This design was run with modified .lib files in place of the original ASAP7 PDK's. Gate delays, capacitances and power were changed (see the excerpt below), so these are not the results of the original ASAP7. The PDK's .lef, .gds and wire RC files are unchanged.

--- src/rtl/serial_addsub_seq.sv ---
// serial_addsub_seq: bit-serial add/sub/negate/pass sequencer around one shared full-adder cell
module serial_addsub_seq #(
    parameter int WIDTH = 4
) (
    input  logic             clk,
    input  logic             rst_n,
    input  logic             start,
    input  logic [1:0]       op,
    input  logic [WIDTH-1:0] a,
    input  logic [WIDTH-1:0] b,
    output logic             busy,
    output logic             done,
    output logic [WIDTH-1:0] result,
    output logic             carry_out,
    output logic             overflow
);
    localparam int CW = $clog2(WIDTH);
    localparam logic [1:0] IDLE = 2'd0, RUN = 2'd1, DONE = 2'd2;
    localparam logic [CW-1:0] LAST = CW'(WIDTH - 1);
    logic [1:0]       state;
    logic [WIDTH-1:0] x, y, s, s_next;
    logic [CW-1:0]    cnt;
    logic             c, sum, co;
    always_comb begin
        sum    = x[0] ^ y[0] ^ c;
        co     = (x[0] & y[0]) | (c & (x[0] ^ y[0]));
        s_next = {sum, s[WIDTH-1:1]};
    end
    assign busy = state == RUN;
    assign done = state == DONE;
    always_ff @(posedge clk or negedge rst_n) begin
        if (!rst_n) begin
            state     <= IDLE;
            x         <= '0;
            y         <= '0;
            s         <= '0;
            c         <= 1'b0;
            cnt       <= '0;
            result    <= '0;
            carry_out <= 1'b0;
            overflow  <= 1'b0;
        end else begin
            case (state)
                IDLE, DONE: begin
                    if (start) begin
                        // sub is A + ~B + 1, negate is ~A + 0 + 1; pass adds zero with no carry-in
                        x     <= op == 2'b10 ? ~a : a;
                        y     <= op == 2'b01 ? ~b : (op == 2'b00 ? b : '0);
                        c     <= op == 2'b01 || op == 2'b10;
                        cnt   <= '0;
                        state <= RUN;
                    end else begin
                        state <= IDLE;
                    end
                end
                RUN: begin
                    s   <= s_next;
                    x   <= x >> 1;
                    y   <= y >> 1;
                    c   <= co;
                    cnt <= cnt == LAST ? '0 : cnt + 1'b1;
                    if (cnt == LAST) begin
                        result    <= s_next;
                        carry_out <= co;
                        overflow  <= c ^ co;
                        state     <= DONE;
                    end
                end
                default: state <= IDLE;
            endcase
        end
    end
endmodule

--- config.mk ---
export PLATFORM = asap7
export DESIGN_NAME = serial_addsub_seq
export DESIGN_NICKNAME = d
export VERILOG_FILES = /design/src/rtl/serial_addsub_seq.sv
export SDC_FILE = /design/constraint.sdc
export NUM_CORES = 1
export LEC_CHECK = 0
export BC_NLDM_LIB_FILES = /design/modified/asap7sc7p5t_AO_RVT_FF_nldm_211120.lib /design/modified/asap7sc7p5t_INVBUF_RVT_FF_nldm_220122.lib /design/modified/asap7sc7p5t_OA_RVT_FF_nldm_211120.lib /design/modified/asap7sc7p5t_SIMPLE_RVT_FF_nldm_211120.lib /design/modified/asap7sc7p5t_SEQ_RVT_FF_nldm_220123.lib
export BUFFER_PORTS_ARGS = -buffer_cell BUFx3_ASAP7_75t_R
export CAP_MARGIN = 25
export CELL_PAD_IN_SITES_DETAIL_PLACEMENT = 0
export CELL_PAD_IN_SITES_GLOBAL_PLACEMENT = 2
export CORE_AREA = 1.5 1.5 8.2 8.4
export CORNER = BC
export CTS_CLUSTER_SIZE = 40
export DETAILED_ROUTE_END_ITERATION = 8
export DIE_AREA = 0 0 9.7 9.9
export PLACE_DENSITY = 0.83
export SYNTH_ARGS = -nofsm -noshare
export SYNTH_HDL_FRONTEND = slang
export SYNTH_SLANG_ARGS = --single-unit
--- constraint.sdc ---
# times in ps, capacitances in fF
create_clock -name clk -period 300 [get_ports clk]
set_input_delay 30 -clock clk [delete_from_list [all_inputs] [get_ports clk]]
set_output_delay 30 -clock clk [all_outputs]
set_load 1 [all_outputs]
--- asap7_excerpts/config.mk ---
# From asap7/config.mk (excerpt)
# The design's config.mk overrides what is set with ?=.
export DONT_USE_CELLS          = *x1p*_ASAP7* *xp*_ASAP7*
export DONT_USE_CELLS          += SDF* ICG*
export PLACE_DENSITY ?= 0.60
export MIN_ROUTING_LAYER       ?= M2
export MIN_CLK_ROUTING_LAYER   ?= M4
export MAX_ROUTING_LAYER       ?= M7
--- asap7_excerpts/tech.lef ---
# From asap7/lef/asap7_tech_1x_201209.lef (excerpt)
LAYER M2
  TYPE ROUTING ;
  DIRECTION HORIZONTAL ;
  WIDTH 0.018 ;
  PITCH 0.045 0.036 ;
END M2
LAYER M3
  TYPE ROUTING ;
  DIRECTION VERTICAL ;
  PITCH 0.036 ;
  WIDTH 0.018 ;
END M3
LAYER M4
  TYPE ROUTING ;
  DIRECTION HORIZONTAL ;
  PITCH 0.048 ;
  WIDTH 0.024 ;
END M4
LAYER M5
  TYPE ROUTING ;
  DIRECTION VERTICAL ;
  PITCH 0.048 ;
  WIDTH 0.024 ;
END M5
LAYER M6
  TYPE ROUTING ;
  DIRECTION HORIZONTAL ;
  PITCH 0.064 ;
  WIDTH 0.032 ;
END M6
LAYER M7
  TYPE ROUTING ;
  DIRECTION VERTICAL ;
  PITCH 0.064 ;
  WIDTH 0.032 ;
  TYPE ROUTING ;
  DIRECTION VERTICAL ;
END M7
# From asap7/lef/asap7sc7p5t_28_R_1x_220121a.lef (excerpt)
SITE asap7sc7p5t
  CLASS CORE ;
  SIZE 0.054 BY 0.270 ;
END asap7sc7p5t
--- asap7_excerpts/setRC.tcl ---
# From asap7/setRC.tcl (excerpt)
# Resistance in kohm and capacitance in fF, per um of wire. Final timing uses extracted values instead.
set_layer_rc -layer M2 -resistance 4.62311E-02 -capacitance 1.84542E-01
set_layer_rc -layer M3 -resistance 3.63251E-02 -capacitance 1.53955E-01
set_layer_rc -layer M4 -resistance 2.03083E-02 -capacitance 1.89434E-01
set_layer_rc -layer M5 -resistance 1.93005E-02 -capacitance 1.71593E-01
set_layer_rc -layer M6 -resistance 1.18619E-02 -capacitance 1.76146E-01
set_layer_rc -layer M7 -resistance 1.25311E-02 -capacitance 1.47030E-01
set_wire_rc -signal -resistance 3.23151E-02 -capacitance 1.73323E-01
set_wire_rc -clock -resistance 5.13971E-02 -capacitance 1.44549E-01
--- asap7_excerpts/modified/cells.lib ---
/* modified .lib (not the original values) */
/* An excerpt, not the whole library; the values are the modified ones that the flow read. It holds,
   for a selection of cell families, the type with the most instances after synthesis (run 1). Some
   cells of the worst setup path after layout (run 1) are included. Some of that path's arcs have
   their delay table, with only the index points near the path's slews and loads. Of an arc's
   conditions, only those that set its delay on the path are kept. Further tables are examples, with
   their first few index points only. All files have the units and conditions of the first. Other
   cells, attributes and tables are omitted. */
/* /design/modified/asap7sc7p5t_AO_RVT_FF_nldm_211120.lib (modified) */
library (asap7sc7p5t_AO_RVT_FF_nldm_211120) {
  delay_model : table_lookup;
  capacitive_load_unit (1,ff);
  leakage_power_unit : "1pW";
  time_unit : "1ps";
  voltage_unit : "1V";
  nom_voltage : 0.77;
  lu_table_template (delay_template_7x7_x1) {
    variable_1 : input_net_transition;
    variable_2 : total_output_net_capacitance;
  }
  cell (AO221x1_ASAP7_75t_R) {
    area : 0.1458;
    leakage_power () {
      value : 197.967;
    }
    pin (Y) {
      direction : output;
      function : "(A1 * A2) + (B1 * B2) + (C)";
      timing () {
        related_pin : "A1";
        timing_sense : positive_unate;
        timing_type : combinational;
        cell_rise (delay_template_7x7_x1) {
          index_1 ("5, 10");
          index_2 ("0.72, 1.44, 2.88");
          values ( \
            "25.4661, 28.7342, 34.3503", \
            "27.1784, 30.4508, 36.0836" \
          );
        }
      }
    }
    pin (A1) {
      direction : input;
      capacitance : 0.613546;
    }
    pin (A2) {
      direction : input;
      capacitance : 0.573548;
    }
    pin (B1) {
      direction : input;
      capacitance : 0.667409;
    }
    pin (B2) {
      direction : input;
      capacitance : 0.628976;
    }
    pin (C) {
      direction : input;
      capacitance : 0.625262;
    }
  }
}
/* /design/modified/asap7sc7p5t_INVBUF_RVT_FF_nldm_220122.lib (modified) */
library (asap7sc7p5t_INVBUF_RVT_FF_nldm_211120) {
  lu_table_template (delay_template_7x7_x1) {
    variable_1 : input_net_transition;
    variable_2 : total_output_net_capacitance;
  }
  power_lut_template (power_template_7x7_x1) {
    variable_1 : input_transition_time;
    variable_2 : total_output_net_capacitance;
  }
  cell (BUFx12f_ASAP7_75t_R) {
    area : 0.26244;
    leakage_power () {
      value : 756.697;
    }
    pin (Y) {
      direction : output;
      function : "A";
      timing () {
        related_pin : "A";
        timing_sense : positive_unate;
        timing_type : combinational;
        cell_rise (delay_template_7x7_x1) {
          index_1 ("5, 10");
          index_2 ("5.76, 11.52");
          values ( \
            "9.5333, 11.0394", \
            "10.765, 12.2678" \
          );
        }
      }
    }
    pin (A) {
      direction : input;
      capacitance : 2.41963;
    }
  }
  cell (INVx1_ASAP7_75t_R) {
    area : 0.04374;
    leakage_power () {
      value : 68.494;
    }
    pin (Y) {
      direction : output;
      function : "!A";
      internal_power () {
        related_pin : "A";
        rise_power (power_template_7x7_x1) {
          index_1 ("5, 10, 20");
          index_2 ("0.72, 1.44, 2.88");
          values ( \
            "0.227926, 0.234743, 0.240336", \
            "0.219454, 0.223557, 0.227709", \
            "0.222413, 0.224017, 0.225354" \
          );
        }
      }
    }
    pin (A) {
      direction : input;
      capacitance : 0.711065;
    }
  }
  cell (INVx4_ASAP7_75t_R) {
    area : 0.08748;
    pin (Y) {
      direction : output;
      function : "!A";
      timing () {
        related_pin : "A";
        timing_sense : negative_unate;
        timing_type : combinational;
        cell_fall (delay_template_7x7_x1) {
          index_1 ("10, 20, 40");
          index_2 ("5.76, 11.52, 23.04, 46.08");
          values ( \
            "10.6496, 15.3549, 24.5914, 42.8668", \
            "13.5244, 19.4207, 28.8694, 47.0285", \
            "17.3037, 25.1725, 37.0106, 55.8362" \
          );
        }
      }
    }
    pin (A) {
      direction : input;
      capacitance : 2.69703;
    }
  }
  cell (INVx8_ASAP7_75t_R) {
    area : 0.1458;
    pin (Y) {
      direction : output;
      function : "!A";
      timing () {
        related_pin : "A";
        timing_sense : negative_unate;
        timing_type : combinational;
        cell_fall (delay_template_7x7_x1) {
          index_1 ("40, 80");
          index_2 ("5.76, 11.52, 23.04");
          values ( \
            "12.532, 17.7665, 25.6614", \
            "15.478, 22.354, 32.7765" \
          );
        }
      }
    }
    pin (A) {
      direction : input;
      capacitance : 5.32625;
    }
  }
}
/* /design/modified/asap7sc7p5t_OA_RVT_FF_nldm_211120.lib (modified) */
library (asap7sc7p5t_OA_RVT_FF_nldm_211120) {
  lu_table_template (delay_template_7x7_x1) {
    variable_1 : input_net_transition;
    variable_2 : total_output_net_capacitance;
  }
  cell (OA21x2_ASAP7_75t_R) {
    area : 0.10206;
    leakage_power () {
      value : 192.981;
    }
    pin (Y) {
      direction : output;
      function : "(A1 * B) + (A2 * B)";
      timing () {
        related_pin : "B";
        timing_sense : positive_unate;
        timing_type : combinational;
        when : "(A1 * !A2)";
        cell_rise (delay_template_7x7_x1) {
          index_1 ("20, 40");
          index_2 ("1.44, 2.88, 5.76");
          values ( \
            "26.8829, 30.4978, 36.7209", \
            "30.8325, 34.5416, 40.8575" \
          );
        }
      }
    }
    pin (A1) {
      direction : input;
      capacitance : 0.785313;
    }
    pin (A2) {
      direction : input;
      capacitance : 0.823582;
    }
    pin (B) {
      direction : input;
      capacitance : 0.808128;
    }
  }
}
/* /design/modified/asap7sc7p5t_SIMPLE_RVT_FF_nldm_211120.lib (modified) */
library (asap7sc7p5t_SIMPLE_RVT_FF_nldm_250407) {
  lu_table_template (delay_template_7x7) {
    variable_1 : input_net_transition;
    variable_2 : total_output_net_capacitance;
  }
  power_lut_template (power_template_7x7) {
    variable_1 : input_transition_time;
    variable_2 : total_output_net_capacitance;
  }
  cell (AND3x1_ASAP7_75t_R) {
    area : 0.08748;
    cell_leakage_power : 154.113;
    leakage_power () {
      value : 154.113;
    }
    pin (Y) {
      direction : output;
      function : "(A * B * C)";
      timing () {
        related_pin : "A";
        timing_sense : positive_unate;
        timing_type : combinational;
        cell_rise (delay_template_7x7) {
          index_1 ("5, 10, 20");
          index_2 ("0.72, 1.44");
          values ( \
            "12.8275, 14.9123", \
            "13.8502, 15.9234", \
            "15.8773, 17.9614" \
          );
        }
      }
    }
    pin (A) {
      direction : input;
      capacitance : 0.842785;
    }
    pin (B) {
      direction : input;
      capacitance : 0.790057;
    }
    pin (C) {
      direction : input;
      capacitance : 0.832588;
    }
  }
  cell (FAx1_ASAP7_75t_R) {
    area : 0.20412;
    cell_leakage_power : 241.414;
    leakage_power () {
      value : 241.414;
    }
    pin (CON) {
      direction : output;
      function : "(!A * !B) + (!A * !CI) + (!B * !CI)";
      timing () {
        related_pin : "A";
        timing_sense : negative_unate;
        timing_type : combinational;
        cell_rise (delay_template_7x7) {
          index_1 ("5, 10");
          index_2 ("0.72, 1.44, 2.88");
          values ( \
            "13.6247, 17.2912, 24.5436", \
            "14.9384, 18.6172, 25.8911" \
          );
        }
      }
    }
    pin (SN) {
      direction : output;
      function : "(A * B * !CI) + (A * !B * CI) + (!A * B * CI) + (!A * !B * !CI)";
    }
    pin (A) {
      direction : input;
      capacitance : 2.28847;
    }
    pin (B) {
      direction : input;
      capacitance : 2.51102;
    }
    pin (CI) {
      direction : input;
      capacitance : 1.84944;
    }
  }
  cell (NAND2x1_ASAP7_75t_R) {
    area : 0.08748;
    cell_leakage_power : 101.502;
    leakage_power () {
      value : 101.502;
    }
    pin (Y) {
      direction : output;
      function : "(!A) + (!B)";
      timing () {
        related_pin : "B";
        timing_sense : negative_unate;
        timing_type : combinational;
        cell_rise (delay_template_7x7) {
          index_1 ("20, 40, 80, 160");
          index_2 ("0.72, 1.44");
          values ( \
            "13.4619, 17.2056", \
            "17.8618, 22.7666", \
            "24.4545, 30.9127", \
            "34.6426, 42.9517" \
          );
        }
      }
    }
    pin (A) {
      direction : input;
      capacitance : 1.2732;
    }
    pin (B) {
      direction : input;
      capacitance : 1.27505;
    }
  }
  cell (NOR2x1_ASAP7_75t_R) {
    area : 0.08748;
    cell_leakage_power : 70.1855;
    leakage_power () {
      value : 70.1855;
    }
    pin (Y) {
      direction : output;
      function : "(!A * !B)";
      timing () {
        related_pin : "A";
        timing_sense : negative_unate;
        timing_type : combinational;
        cell_rise (delay_template_7x7) {
          index_1 ("5, 10");
          index_2 ("0.72, 1.44, 2.88");
          values ( \
            "9.47291, 12.1103, 17.2688", \
            "11.1745, 13.896, 19.0803" \
          );
        }
      }
    }
    pin (A) {
      direction : input;
      capacitance : 1.08944;
    }
    pin (B) {
      direction : input;
      capacitance : 1.10419;
    }
  }
  cell (TIEHIx1_ASAP7_75t_R) {
    area : 0.04374;
    cell_leakage_power : 1.34051;
    leakage_power () {
      value : 1.34051;
    }
    pin (H) {
      direction : output;
      function : "1";
    }
  }
  cell (XNOR2x2_ASAP7_75t_R) {
    area : 0.16038;
    cell_leakage_power : 265.508;
    leakage_power () {
      value : 265.508;
    }
    pin (Y) {
      direction : output;
      function : "(A * B) + (!A * !B)";
      timing () {
        related_pin : "A";
        timing_sense : non_unate;
        timing_type : combinational;
        cell_rise (delay_template_7x7) {
          index_1 ("5, 10");
          index_2 ("1.44, 2.88, 5.76");
          values ( \
            "18.4544, 20.4724, 24.0954", \
            "19.4827, 21.5055, 25.1249" \
          );
        }
      }
      internal_power () {
        related_pin : "B";
        rise_power (power_template_7x7) {
          index_1 ("5, 10");
          index_2 ("1.44, 2.88");
          values ( \
            "2.0372, 2.06935", \
            "2.01774, 2.04797" \
          );
        }
      }
    }
    pin (A) {
      direction : input;
      capacitance : 1.04977;
    }
    pin (B) {
      direction : input;
      capacitance : 0.98391;
    }
  }
}
/* /design/modified/asap7sc7p5t_SEQ_RVT_FF_nldm_220123.lib (modified) */
library (asap7sc7p5t_SEQ_RVT_FF_nldm_220123) {
  lu_table_template (delay_template_7x7) {
    variable_1 : input_net_transition;
    variable_2 : total_output_net_capacitance;
  }
  power_lut_template (passive_power_template_7x1) {
    variable_1 : input_transition_time;
  }
  cell (DFFASRHQNx1_ASAP7_75t_R) {
    area : 0.37908;
    leakage_power () {
      value : 448.077;
    }
    pin (QN) {
      direction : output;
      function : "IQN";
      timing () {
        related_pin : "CLK";
        timing_sense : non_unate;
        timing_type : rising_edge;
        cell_rise (delay_template_7x7) {
          index_1 ("20, 40, 80");
          index_2 ("11.52, 23.04");
          values ( \
            "72.1111, 100.986", \
            "75.7967, 104.69", \
            "80.6372, 109.469" \
          );
        }
      }
    }
    pin (CLK) {
      direction : input;
      capacitance : 0.568562;
      internal_power () {
        when : "(!D * !RESETN * !SETN * !QN)";
        rise_power (passive_power_template_7x1) {
          index_1 ("5, 10, 20");
          values ( \
            "0.62886, 0.619761, 0.610947" \
          );
        }
      }
    }
    pin (D) {
      direction : input;
      capacitance : 0.704475;
    }
    pin (RESETN) {
      direction : input;
      capacitance : 0.907287;
    }
    pin (SETN) {
      direction : input;
      capacitance : 1.31584;
    }
    ff (IQN,IQNN) {
      clear : "!SETN";
      clocked_on : "CLK";
      next_state : "!D";
      preset : "!RESETN";
    }
  }
}
The following results are with the modified .lib, not the original.
### Word level (Yosys, flattened, before mapping)

Index checks and enable logic that the tools add are counted.

| storage, ports and cells | value |
|---|---|
| flip-flop bits (word level) | 23 |
| bits of input ports | 13 |
| output and inout port bits | 8 |
| logic and storage cells | 47 |

| operators by class | value |
|---|---|
| add/subtract/negate cells | 1 |
| eq/ne operators | 7 |
| mux-type cells | 15 |
| bitwise logic cells | 8 |
| reductions and logical operators | 7 |

Operator list:

| operator | number |
|---|---|
| $mux 4 | 5 |
| $pmux 4 s2 | 2 |
| $not 4->4 | 2 |
| $pmux 2 s2 | 2 |
| $eq 2x2->1 const B | 3 |
| $mux 2 | 3 |
| $eq 2x1->1 const B | 2 |
| $logic_not 2->1 | 2 |
| $reduce_and 2->1 | 2 |
| $xor 1x1->1 | 3 |
| $add 2x1->2 const B | 1 |
| $and 1x1->1 | 2 |
| $mux 1 | 2 |
| $ne 2x1->1 const B | 1 |
| $ne 2x2->1 const B | 1 |
| $pmux 1 s2 | 1 |
| $reduce_bool 2->1 | 1 |
| $reduce_or 2->1 | 1 |
| $logic_or 1x1->1 | 1 |
| $or 1x1->1 | 1 |

### Longest topological paths before layout

Gate-level depths: netlist (run 1).

| logic depth | value |
|---|---|
| word-level depth | 5 |
| gate-level depth with buffers | 9 |
| gate-level depth less buffers | 7 |

### Worst setup path after synthesis (run 1)

Ideal clock, no wire load.

| timing path | value |
|---|---|
| path type | reg2reg |
| start point | register state[0] |
| end point | register result[2] |
| library setup time | 14.0 ps |
| data arrival time | 197.6 ps |
| data required time | 286.0 ps |
| slack | 88.4 ps |
| cell stages (with the launch flop) | 10 |
| path buffers | 2 |
| period minus slack after synthesis | 211.6 ps |
| cell sequence | DFFASRHQNx1 -> BUFx12f -> INVx11 -> NAND2x2 -> INVx8 -> NAND2x2 -> INVx4 -> BUFx12f -> NAND2x2 -> OA21x2 |

| on the way | value |
|---|---|
| word-level cells in the longest chain between the ends | 2 |

Ends and longest elaborated chain:

| what | RTL line | RTL |
|---|---|---|
| from (decl) | 20 | `logic [1:0] state;` |
| from (signal assigned) | 33 | `state <= IDLE;` |
| from (signal assigned) | 51 | `state <= RUN;` |
| from (signal assigned) | 53 | `state <= IDLE;` |
| $eq 2x1->1 | n/a |  |
| net busy | 11 | `output logic busy,` |
| $reduce_and 2->1 (no source line) | n/a |  |
| to (signal assigned) | 63 | `result <= s_next;` |
| to (decl) | 13 | `output logic [WIDTH-1:0] result,` |

The timed path passes the listed nets, and every way through them passes these cells.
A chain may end at the register's enable or synchronous reset.

### Worst setup path after layout (run 1)

| timing path | value |
|---|---|
| start point | register state[0] |
| end point | register result[3] |

| on the way | value |
|---|---|
| word-level cells in the longest chain between the ends | 2 |

Ends and longest elaborated chain:

| what | RTL line | RTL |
|---|---|---|
| $eq 2x1->1 | 43 | `case (state)` |
| $reduce_and 2->1 (no source line) | n/a |  |

No other way between the ends.

### Cells and area after synthesis (run 1), for the excerpt's cell types

Instances and area:

| cell | number | total area (µm²) |
|---|---|---|
| DFFASRHQNx1 | 22 | 8.340 |
| INVx1 | 17 | 0.744 |
| AND3x1 | 7 | 0.612 |
| XNOR2x2 | 6 | 0.962 |
| NAND2x1 | 6 | 0.525 |
| AO221x1 | 5 | 0.729 |
| OA21x2 | 5 | 0.510 |
| NOR2x1 | 5 | 0.437 |
| BUFx12f | 2 | 0.525 |
| FAx1 | 1 | 0.204 |
| INVx8 | 1 | 0.146 |
| INVx4 | 1 | 0.087 |
| TIEHIx1 | 1 | 0.044 |
| other types (11) | 33 | 4.024 |
| total | 112 | 17.890 |

### Worst setup path after layout (run 1), arc by arc

Loads are pin plus wire capacitance. Wire resistance can move a delay away from a plain table lookup.

| launch | value |
|---|---|
| path type | reg2reg |
| launch clock arrival | 28.7 ps |

Arcs:

| cell | arc | transitions | wire delay to the input (ps) | input slew (ps) | load capacitance (fF) | arc delay (ps) | arrival at the output (ps) |
|---|---|---|---|---|---|---|---|
| DFFASRHQNx1 | CLK to QN | rise to rise | 0.0 | 24.1 | 12.73 | 75.4 | 104.1 |
| INVx11 | A to Y | rise to fall | 1.0 | 81.2 | 10.43 | 18.1 | 123.2 |
| NAND2x2 | B to Y | fall to rise | 0.7 | 27.6 | 6.06 | 26.6 | 150.5 |
| INVx8 | A to Y | rise to fall | 0.4 | 49.4 | 5.13 | 12.5 | 163.5 |
| NAND2x2 | A to Y | fall to rise | 0.3 | 16.8 | 4.08 | 20.5 | 184.2 |
| INVx4 | A to Y | rise to fall | 0.2 | 31.4 | 16.69 | 26.6 | 211.0 |
| NAND2x1 | B to Y | fall to rise | 1.4 | 40.1 | 0.89 | 19.0 | 231.4 |
| OA21x2 | B to Y | rise to rise | 0.1 | 25.8 | 0.76 | 26.3 | 257.7 |

| end of the path | value |
|---|---|
| data arrival time | 257.8 ps |
| data required time | 317.6 ps |
| slack | 59.8 ps |

The following results are with the modified .lib, not the original.
==> results of run 1 <==
-- cells by family after synthesis --
family | after synthesis | synth area share, %
AND/OR/NAND/NOR | 29 | 15.8
AO/OA/AOI/OAI | 24 | 16.1
buffers and inverters | 24 | 10.3
flip-flops | 22 | 46.6
XOR/XNOR | 11 | 9.86
adder cells (fa/ha/maj) | 1 | 1.14
other | 1 | 0.244
-- worst paths after layout --
path	from	to	depth (start not counted)
min in group clk	start	x[3]$_DFFE_PN0P_	2
max	state[0]$_DFFE_PN0P_	result[3]$_DFFE_PN0P_	7
min	rst_n	result[1]$_DFFE_PN0P_	2
max in group asynchronous	rst_n	state[0]$_DFFE_PN0P_	2
max reg2reg	state[0]$_DFFE_PN0P_	result[3]$_DFFE_PN0P_	7
min reg2reg	overflow$_DFFE_PN0P_	overflow$_DFFE_PN0P_	1
-- Yosys cell counts (all sizes together) (3+ instances only) --
library cell	n	area, um^2
AOI21	5	0.583
XNOR2	6	0.962
BUF	4	0.671
OA211	3	0.350
NAND2	11	1.25
XOR2	5	0.802
NOR2	5	0.437
INV	20	1.17
OA21	5	0.510
AND2	6	0.525
DFFASRHQN	22	8.34
AND3	7	0.612
AO221	5	0.729
-- critical path: cells and delay by family, from the launching register on --
kind                   cells  cell delay [ps]
flip-flops                 1               75
AND/OR/NAND/NOR            3               66
AO/OA/AOI/OAI              1               26
buffers and inverters      3               57
-- placed cells by master (no fill, tap or decap) --
cell type    instances
BUFx3               21
AO21x1               2
TIEHIx1             22
DFFASRHQNx1         22
INVx8                1
AND3x1               7
OAI21x1              1
BUFx2                4
AND2x2               6
FAx1                 1
XOR2x2               5
INVx1               17
NAND2x2              5
AO32x1               2
INVx11               1
OA21x2               5
NAND2x1              6
AOI21x1              5
XNOR2x2              6
BUFx6f               1
AO222x2              1
INVx4                1
AO221x1              5
NOR2x1               5
OA211x2              3
-- registers in the layout, indices dropped and copies added (netlist names) --
register and flops:
state 2, cnt 2, carry_out 1, result 4
c 1, y 4, s 3, overflow 1
x 4
-- stage by stage --
step                      utilization (%)  setup slack (ps)  total power, W
final                                48.8              59.8        0.000867
after floorplan                         -              88.4        0.000735
after global routing                 48.8              50.2        0.000890
after global placement               47.8              66.7        0.000787
after detailed placement             47.8              63.3        0.000790
after CTS                            48.8              59.9        0.000872
-- layout make-up --
class | instances | area share [%]
repair buffers | 22 | 8.73
well taps | 50 | 6.67
flip-flops and latches | 22 | 38.1
multi-input cells | 65 | 35.1
inverters | 20 | 5.33
clock buffers | 4 | 1.67
tie cells | 22 | 4.40
-- power breakdown --
group	switching [W]	leakage [nW]	internal [W]	total (W)
Clock	0.0000371	0.378	0.0000488	0.0000859
Sequential	0.0000549	5.97	0.000338	0.000393
Combinational	0.000156	14.8	0.000232	0.000388
Total	0.000248	21.2	0.000619	0.000867
-- metal layers --
layer / wire length (um) / up-vias / GRT usage, %
M4: 28 / 7 / 1.85
M1: - / 423 / -
M5: 7 / 0 / 1.39
M6: 0 / 0 / 0
M2: 112 / 594 / 8.00
M7: 0 / - / 0
M3: 136 / 48 / 7.51
-- timing repair --
| item | in CTS | in global routing |
|---|---|---|
| hold endpoints to repair | 1 | 0 |
| hold buffers | 1 | 0 |
| resized for setup | 0 | 0 |
==> out/qor.yml, run 1 <==
powerDensity_nw_per_um2: 39600
coreArea_um2: 44.8
fin_area_um2: 21.9
setup_viol: 0
io_buffers: 20
std_cell_rows: 25
leakage_nw: 21.2
postCtsSetupBuffers: 0
vdd_drop_max_v: 0.00544
dieArea_um2: 96.0
layout.nets: 170
slowest_delay_ps: 75
rsz0062_at_grt: "false"
drive_gt1_share_pct: 38.7
avgViaCountPerCell: 5.23
path_cells: "INVx11 -> NAND2x2 -> INVx8 -> NAND2x2 -> INVx4 -> NAND2x1 -> OA21x2"
fin_crit_sh_pct: 80.1
grt_pass1_wl_um: 489
numCtsBuffers: 3
syn-mean-instance-area_um2: 0.160
clockRootBuffer: "BUFx2"
antenna_left: 0
synth_cell_type_count: 24
r2r_setup_slack_ps: 60
io_pins: 21
stdcell_count: 205
path_clk_slew_ps: 25
yosys_warnings: 1
worst_path_most_repeated_cell: "NAND2x2"
seq_area_frac_synth_pct: 46.6
vias: 1072
die_y_um: 9.90
place_hpwl_um: 228
clock-sinks: 22
hold_slack_ps: 8.27
report.final.slew_viol_count: 0
setup_tns_ps: 0
worstPathRequired_ps: 318
dr.first_iter.drc_count: 26
fill_cells: 257
crit_path_end_kind: "flop"
clock_latency_ps: 29
synth.ff_latch_count: 22
grt_use_total_pct: 3.84
grt_pass1_vias: 1072
drc: 0
arrival_ps: 258
hp-class: "in -> async"
area_delta_synth_final_pct: 22.2
syn_inst: 112
cts_tree: "done"
ys.flop_type: "DFFASRHQNx1"
place_congestion: 0.485
status: "complete, no violations"
timing.slew.headroom_pct: 74.3
dp_cells: 200
hold_violations: 0
antenna_cells: 0
slowest_stage: "DFFASRHQNx1"
dpl-instance-area_um2: 21.4
start_util_pct: 39.9
cts_max_level: 1
grt_max_degree: 23
syn_area_um2: 17.9
worst_pin_slew_ps: 82.2
dieWidth_um: 9.70
cp-start-kind: "flop"
routed_wl_um: 284
skew_ps: 2.84
cap_violations: 0
grt_overflow_total: 0
path_class: "reg -> reg"
seq_area_um2: 8.34
async_flop_share_pct: 100
clk_path_buf_depth: 2
multiInputGateArea_um2: 7.67
critical_path.max_fanout: 12
max_freq_ghz: 4.16
wl_per_cell_um: 1.39
dr.pass1.iters: 2
period_needed_ps: 240
Power figures use the tool's default switching activity.
==> run 2, diff against run 1 <==
Settings changed: CORE_AREA 1.5 1.5 8.2 8.4 to 1.5 1.5 8.4 8.6, DIE_AREA 0 0 9.7 9.9 to 0 0 9.9 10.1, PLACE_DENSITY 0.83 to 0.79.
Clock period 300 ps to 240 ps, I/O delays scaled along.
The following results are with the modified .lib, not the original.
==> out/qor.yml, run 2 (same netlist as run 1, synthesis figures left out) <==
dr.first_iter.drc_count: 20
fin_crit_sh_pct: 92.1
arrival_ps: 240
cts_tree: "done"
fill_cells: 277
layout.nets: 172
hold_violations: 0
reg_top3: "result (4), x (4), y (4)"
cap_violations: 0
clk_path_buf_depth: 2
max_freq_ghz: 4.52
crit_path_end_kind: "flop"
layout_commonest_cell: "BUFx3"
leakage_nw: 21.4
path_clk_slew_ps: 25
rsz0062_at_grt: "false"
area_delta_synth_final_pct: 23.2
postCtsSetupBuffers: 0
drc: 0
cts_max_level: 1
wl_m3_um: 141
dieWidth_um: 9.90
period_needed_ps: 221
cp-start-kind: "flop"
grt_use_total_pct: 3.86
wl_per_cell_um: 1.44
setup_tns_ps: 0
std_cell_rows: 25
clock-sinks: 22
numCtsBuffers: 3
dieArea_um2: 100
dpl-instance-area_um2: 21.6
grt_pass1_wl_um: 500
wl_m2_um: 124
path_class: "reg -> reg"
antenna_left: 0
timing.slew.headroom_pct: 78.5
place_congestion: 0.486
cts_resized: 0
dr.pass1.iters: 3
final_cell_mix: "BUFx3, DFFASRHQNx1, TIEHIx1"
io_pins: 21
worstPathRequired_ps: 259
critical_path.max_fanout: 12
dr_wl_m4_um: 26
antenna_cells: 0
avgViaCountPerCell: 5.14
report.final.slew_viol_count: 0
routed_wl_um: 299
fin_area_um2: 22.0
grt_pass1_vias: 1056
place_hpwl_um: 244
clockRootBuffer: "BUFx2"
io_buffers: 20
status: "complete, no violations"
powerDensity_nw_per_um2: 49700
grt_max_degree: 23
hp-class: "in -> async"
clock_latency_ps: 29
coreArea_um2: 46.3
vdd_drop_max_v: 0.00681
setup_viol: 0
grt_overflow_total: 0
vias: 1064
start_util_pct: 38.6
skew_ps: 2.48
die_y_um: 10.1
drive_gt1_share_pct: 39.5
worst_pin_slew_ps: 68.9
## run 2: cell types whose count changed in the layout (fill, tap and decap cells not counted), sizes merged
cell	change
BUF	+2
## run 2: critical path: stages (launching register included)
cell	delay [ps]
DFFASRHQNx1	64
INVx11	16
NAND2x2	25
INVx8	11
NAND2x2	20
INVx4	27
NAND2x1	19
OA21x2	26
## run 2: what timing repair did
action                                 in CTS  in global routing
setup endpoints to repair                   0                  0
endpoints found under the hold margin      22                  0
hold buffers                                1                  0
## run 2: worst paths after layout
check,start,endpoint,slack [ps],cells after the start
worst max-delay path,state[0]$_DFFE_PN0P_,result[3]$_DFFE_PN0P_,19,7
worst max register to register,state[0]$_DFFE_PN0P_,result[3]$_DFFE_PN0P_,19,7
worst min-delay path,rst_n,overflow$_DFFE_PN0P_,3,2
worst min register to register,overflow$_DFFE_PN0P_,overflow$_DFFE_PN0P_,42,1
max in group asynchronous,rst_n,x[0]$_DFFE_PN0P_,224,2
min in group clk,start,x[3]$_DFFE_PN0P_,13,2
## run 2: per-stage QoR
step           worst slack (ps)  utilization (%)  total power, W  hold slack, ps  cells
3_5_place_dp               20.7             46.7         0.00100            27.0    202
5_1_grt                    12.1             47.6         0.00112            1.19    207
4_1_cts                    18.7             47.6         0.00110            3.25    207
2_1_floorplan              28.4                -        0.000919            8.11    133
3_3_place_gp               23.7             46.7        0.000996            27.1    202
6_report                   18.8             47.6         0.00110            3.27    207
## run 2: layout make-up
type	instances	area (um^2)	area share, %
tap	50	1.46	6.61
clock buffer	4	0.365	1.65
inverter	20	1.17	5.29
tie	22	0.962	4.37
timing repair buffer	24	2.08	9.46
sequential	22	8.34	37.8
multi-input combinational	65	7.67	34.8
## run 2: metal layers
layer	GRT usage, %	vias up	share of wire (%)
M7	0	-	0
M6	0	0	0
M5	1.49	0	2.3
M4	1.53	8	8.7
M3	7.36	46	47
M2	8.52	583	41
M1	-	427	-
## run 2: where the power goes
part | switching (W) | leakage (nW) | internal (W)
Sequential | 0.0000589 | 5.97 | 0.000423
Combinational | 0.000208 | 15.1 | 0.000298
Clock | 0.0000474 | 0.378 | 0.0000610
Total | 0.000314 | 21.4 | 0.000782
==> run 3, diff against run 2 <==
Settings changed: ABC_AREA from default to 1, CORE_AREA 1.5 1.5 8.4 8.6 to 1.5 1.5 11.8 6.9, DIE_AREA 0 0 9.9 10.1 to 0 0 13.3 8.4.
The following results are with the modified .lib, not the original.
==> out/qor.yml, run 3 <==
synth_largest_area_cell: "DFFASRHQNx1"
slowest_delay_ps: 50
skew_ps: 2.33
grt_max_degree: 23
area_delta_synth_final_pct: 18.5
coreArea_um2: 52.6
fin_crit_sh_pct: 71.2
synth.ff_latch_count: 22
clock_latency_ps: 29
dr.pass1.iters: 2
rsz0062_at_grt: "false"
worst_path_most_repeated_cell: "INVx2"
wl_per_cell_um: 1.28
cap_violations: 0
seqPwrFrac_pct: 41.2
grt_pass1_vias: 1082
syn-mean-instance-area_um2: 0.139
path_cells: "INVx2 -> AND2x4 -> INVx2 -> OR2x2 -> AND2x2 -> NAND2x1"
postCtsSetupBuffers: 0
leakage_nw: 26.0
numCtsBuffers: 3
start_util_pct: 37.4
cts_tree: "done"
std_cell_rows: 19
cp-start-kind: "flop"
antenna_cells: 0
reg_top3: "result (4), x (4), y (4)"
vias: 1100
swShare_pct: 29.8
clock-sinks: 22
report.final.slew_viol_count: 0
path_class: "reg -> reg"
syn_inst: 141
drive_gt1_share_pct: 43.2
grt_use_total_pct: 3.43
antenna_left: 0
dieWidth_um: 13.3
p_comb_share_pct: 49.5
place_hpwl_um: 221
period_needed_ps: 171
die_y_um: 8.40
crit_path_end_kind: "flop"
clk_path_buf_depth: 2
synth.most_common_cell: "DFFASRHQNx1"
dr.first_iter.drc_count: 12
io_pins: 21
drc: 0
finalWorstSetupSlack_ps: 69.0
dieArea_um2: 112
hp-class: "in -> async"
syn_area_um2: 19.7
clockRootBuffer: "BUFx2"
yosys_warnings: 1
routed_wl_um: 282
power.switching_w: 0.000342
setup_viol: 0
grt_pass1_wl_um: 490
cts_max_level: 1
hold_violations: 0
synth_common_cells: "DFFASRHQNx1, AND2x2, NAND2x1"
arrival_ps: 188
slowest_stage: "DFFASRHQNx1"
timing.slew.headroom_pct: 82.8
setup_tns_ps: 0
async_flop_share_pct: 100
synth_top_cell_area_share_pct: 42.4
path_clk_slew_ps: 24
powerDensity_nw_per_um2: 49200
vdd_drop_max_v: 0.0142
grt_overflow_total: 0
ys.flop_type: "DFFASRHQNx1"
pwr-share-clk_pct: 9.3
critical_path.max_fanout: 19
status: "complete, no violations"
io_buffers: 20
place_ws_ps: 75.5
p_int_w: 0.000805
synth_area_leaders: "DFFASRHQNx1, AND2x2, NOR2x2, NAND2x1, OR3x1"
avgViaCountPerCell: 4.98
worstPathRequired_ps: 257
max_freq_ghz: 5.85
synth_cell_type_count: 22
worst_pin_slew_ps: 54.9
place_congestion: 0.506
final_cell_mix: "DFFASRHQNx1, TIEHIx1, BUFx3"
fill_cells: 317
seq_area_frac_synth_pct: 42.4
layout.nets: 198
[run 3: cell count changes in the layout (fill, tap and decap cells not counted), moves of 9 or more]
cell,previous run,this run
AND2x2,6,18
INVx2,0,9
NAND2x1,6,15
NOR2x2,0,10
OR2x2,0,9
OR3x1,0,11
[run 3: metal layers]
layer  global-route usage [%]  wire length [um]  up-vias
M7                          0                 0        -
M2                       7.95               131      578
M4                       1.82                19       11
M3                       5.77               118       28
M1                          -                 -      483
M6                          0                 0        0
M5                       1.42                13        0
[run 3: per-stage QoR]
| stage | power, W | area (um^2) | hold slack (ps) | cells | util (%) |
|---|---|---|---|---|---|
| floorplan | 0.000992 | 20.6 | 8.11 | 162 | - |
| global placement | 0.00105 | 22.9 | 27.1 | 216 | 43.4 |
| detailed placement | 0.00105 | 22.9 | 26.9 | 216 | 43.4 |
| CTS | 0.00116 | 23.3 | 2.40 | 221 | 44.3 |
| global route | 0.00118 | 23.3 | 1.46 | 221 | 44.3 |
| finish | 0.00115 | 23.3 | 1.75 | 221 | 44.3 |
[run 3: repair_timing]
item	CTS	global route
resized for setup	0	0
hold buffers	1	0
hold endpoints to repair	22	0
[run 3: critical path: cells and delay by family, from the launching register on]
| family | cells | cell delay, ps |
|---|---|---|
| buffers and inverters | 2 | 43 |
| AND/OR/NAND/NOR | 4 | 60 |
| flip-flops | 1 | 50 |
[run 3: power by group through the flow]
stage	registers, W	logic [W]	clock network, W
after floorplan	0.000477	0.000515	0
after global placement	0.000481	0.000571	0
after detailed placement	0.000482	0.000573	0
after CTS	0.000473	0.000575	0.000110
after global routing	0.000476	0.000594	0.000112
final	0.000472	0.000568	0.000107
[run 3: worst paths after layout]
path | from | endpoint | slack (ps) | cells after the start
setup / recovery | state[0]$_DFFE_PN0P_ | y[0]$_DFFE_PN0P_ | 69 | 6
hold / removal | rst_n | result[0]$_DFFE_PN0P_ | 2 | 2
setup reg to reg | state[0]$_DFFE_PN0P_ | y[0]$_DFFE_PN0P_ | 69 | 6
hold reg to reg | s[3]$_DFFE_PN0P_ | result[2]$_DFFE_PN0P_ | 49 | 2
max in group asynchronous | rst_n | x[2]$_DFFE_PN0P_ | 225 | 2
min in group clk | b[3] | y[3]$_DFFE_PN0P_ | 12 | 4
[run 3: logic make-up (layout without fill, tap and decap cells)]
family,Yosys count,count (layout),synth area share (%)
AOI/OAI and AO/OA,13,13,6.82
adders and majority gates,1,1,1.04
other,1,22,0.222
xor gates and xnor gates,6,6,4.89
DFF,22,22,42.4
and+or+nand+nor,73,73,36.3
buffers and inverters,25,46,8.30
[run 3: area by class of cell]
class	count	area, um^2	share of cell area (%)
Clock buffer	4	0.365	1.56
Inverter	21	1.05	4.51
Multi-Input combinational cell	93	9.65	41.4
Sequential cell	22	8.34	35.8
Tap cell	38	1.11	4.76
Tie cell	22	0.962	4.13
Timing Repair Buffer	21	1.82	7.82
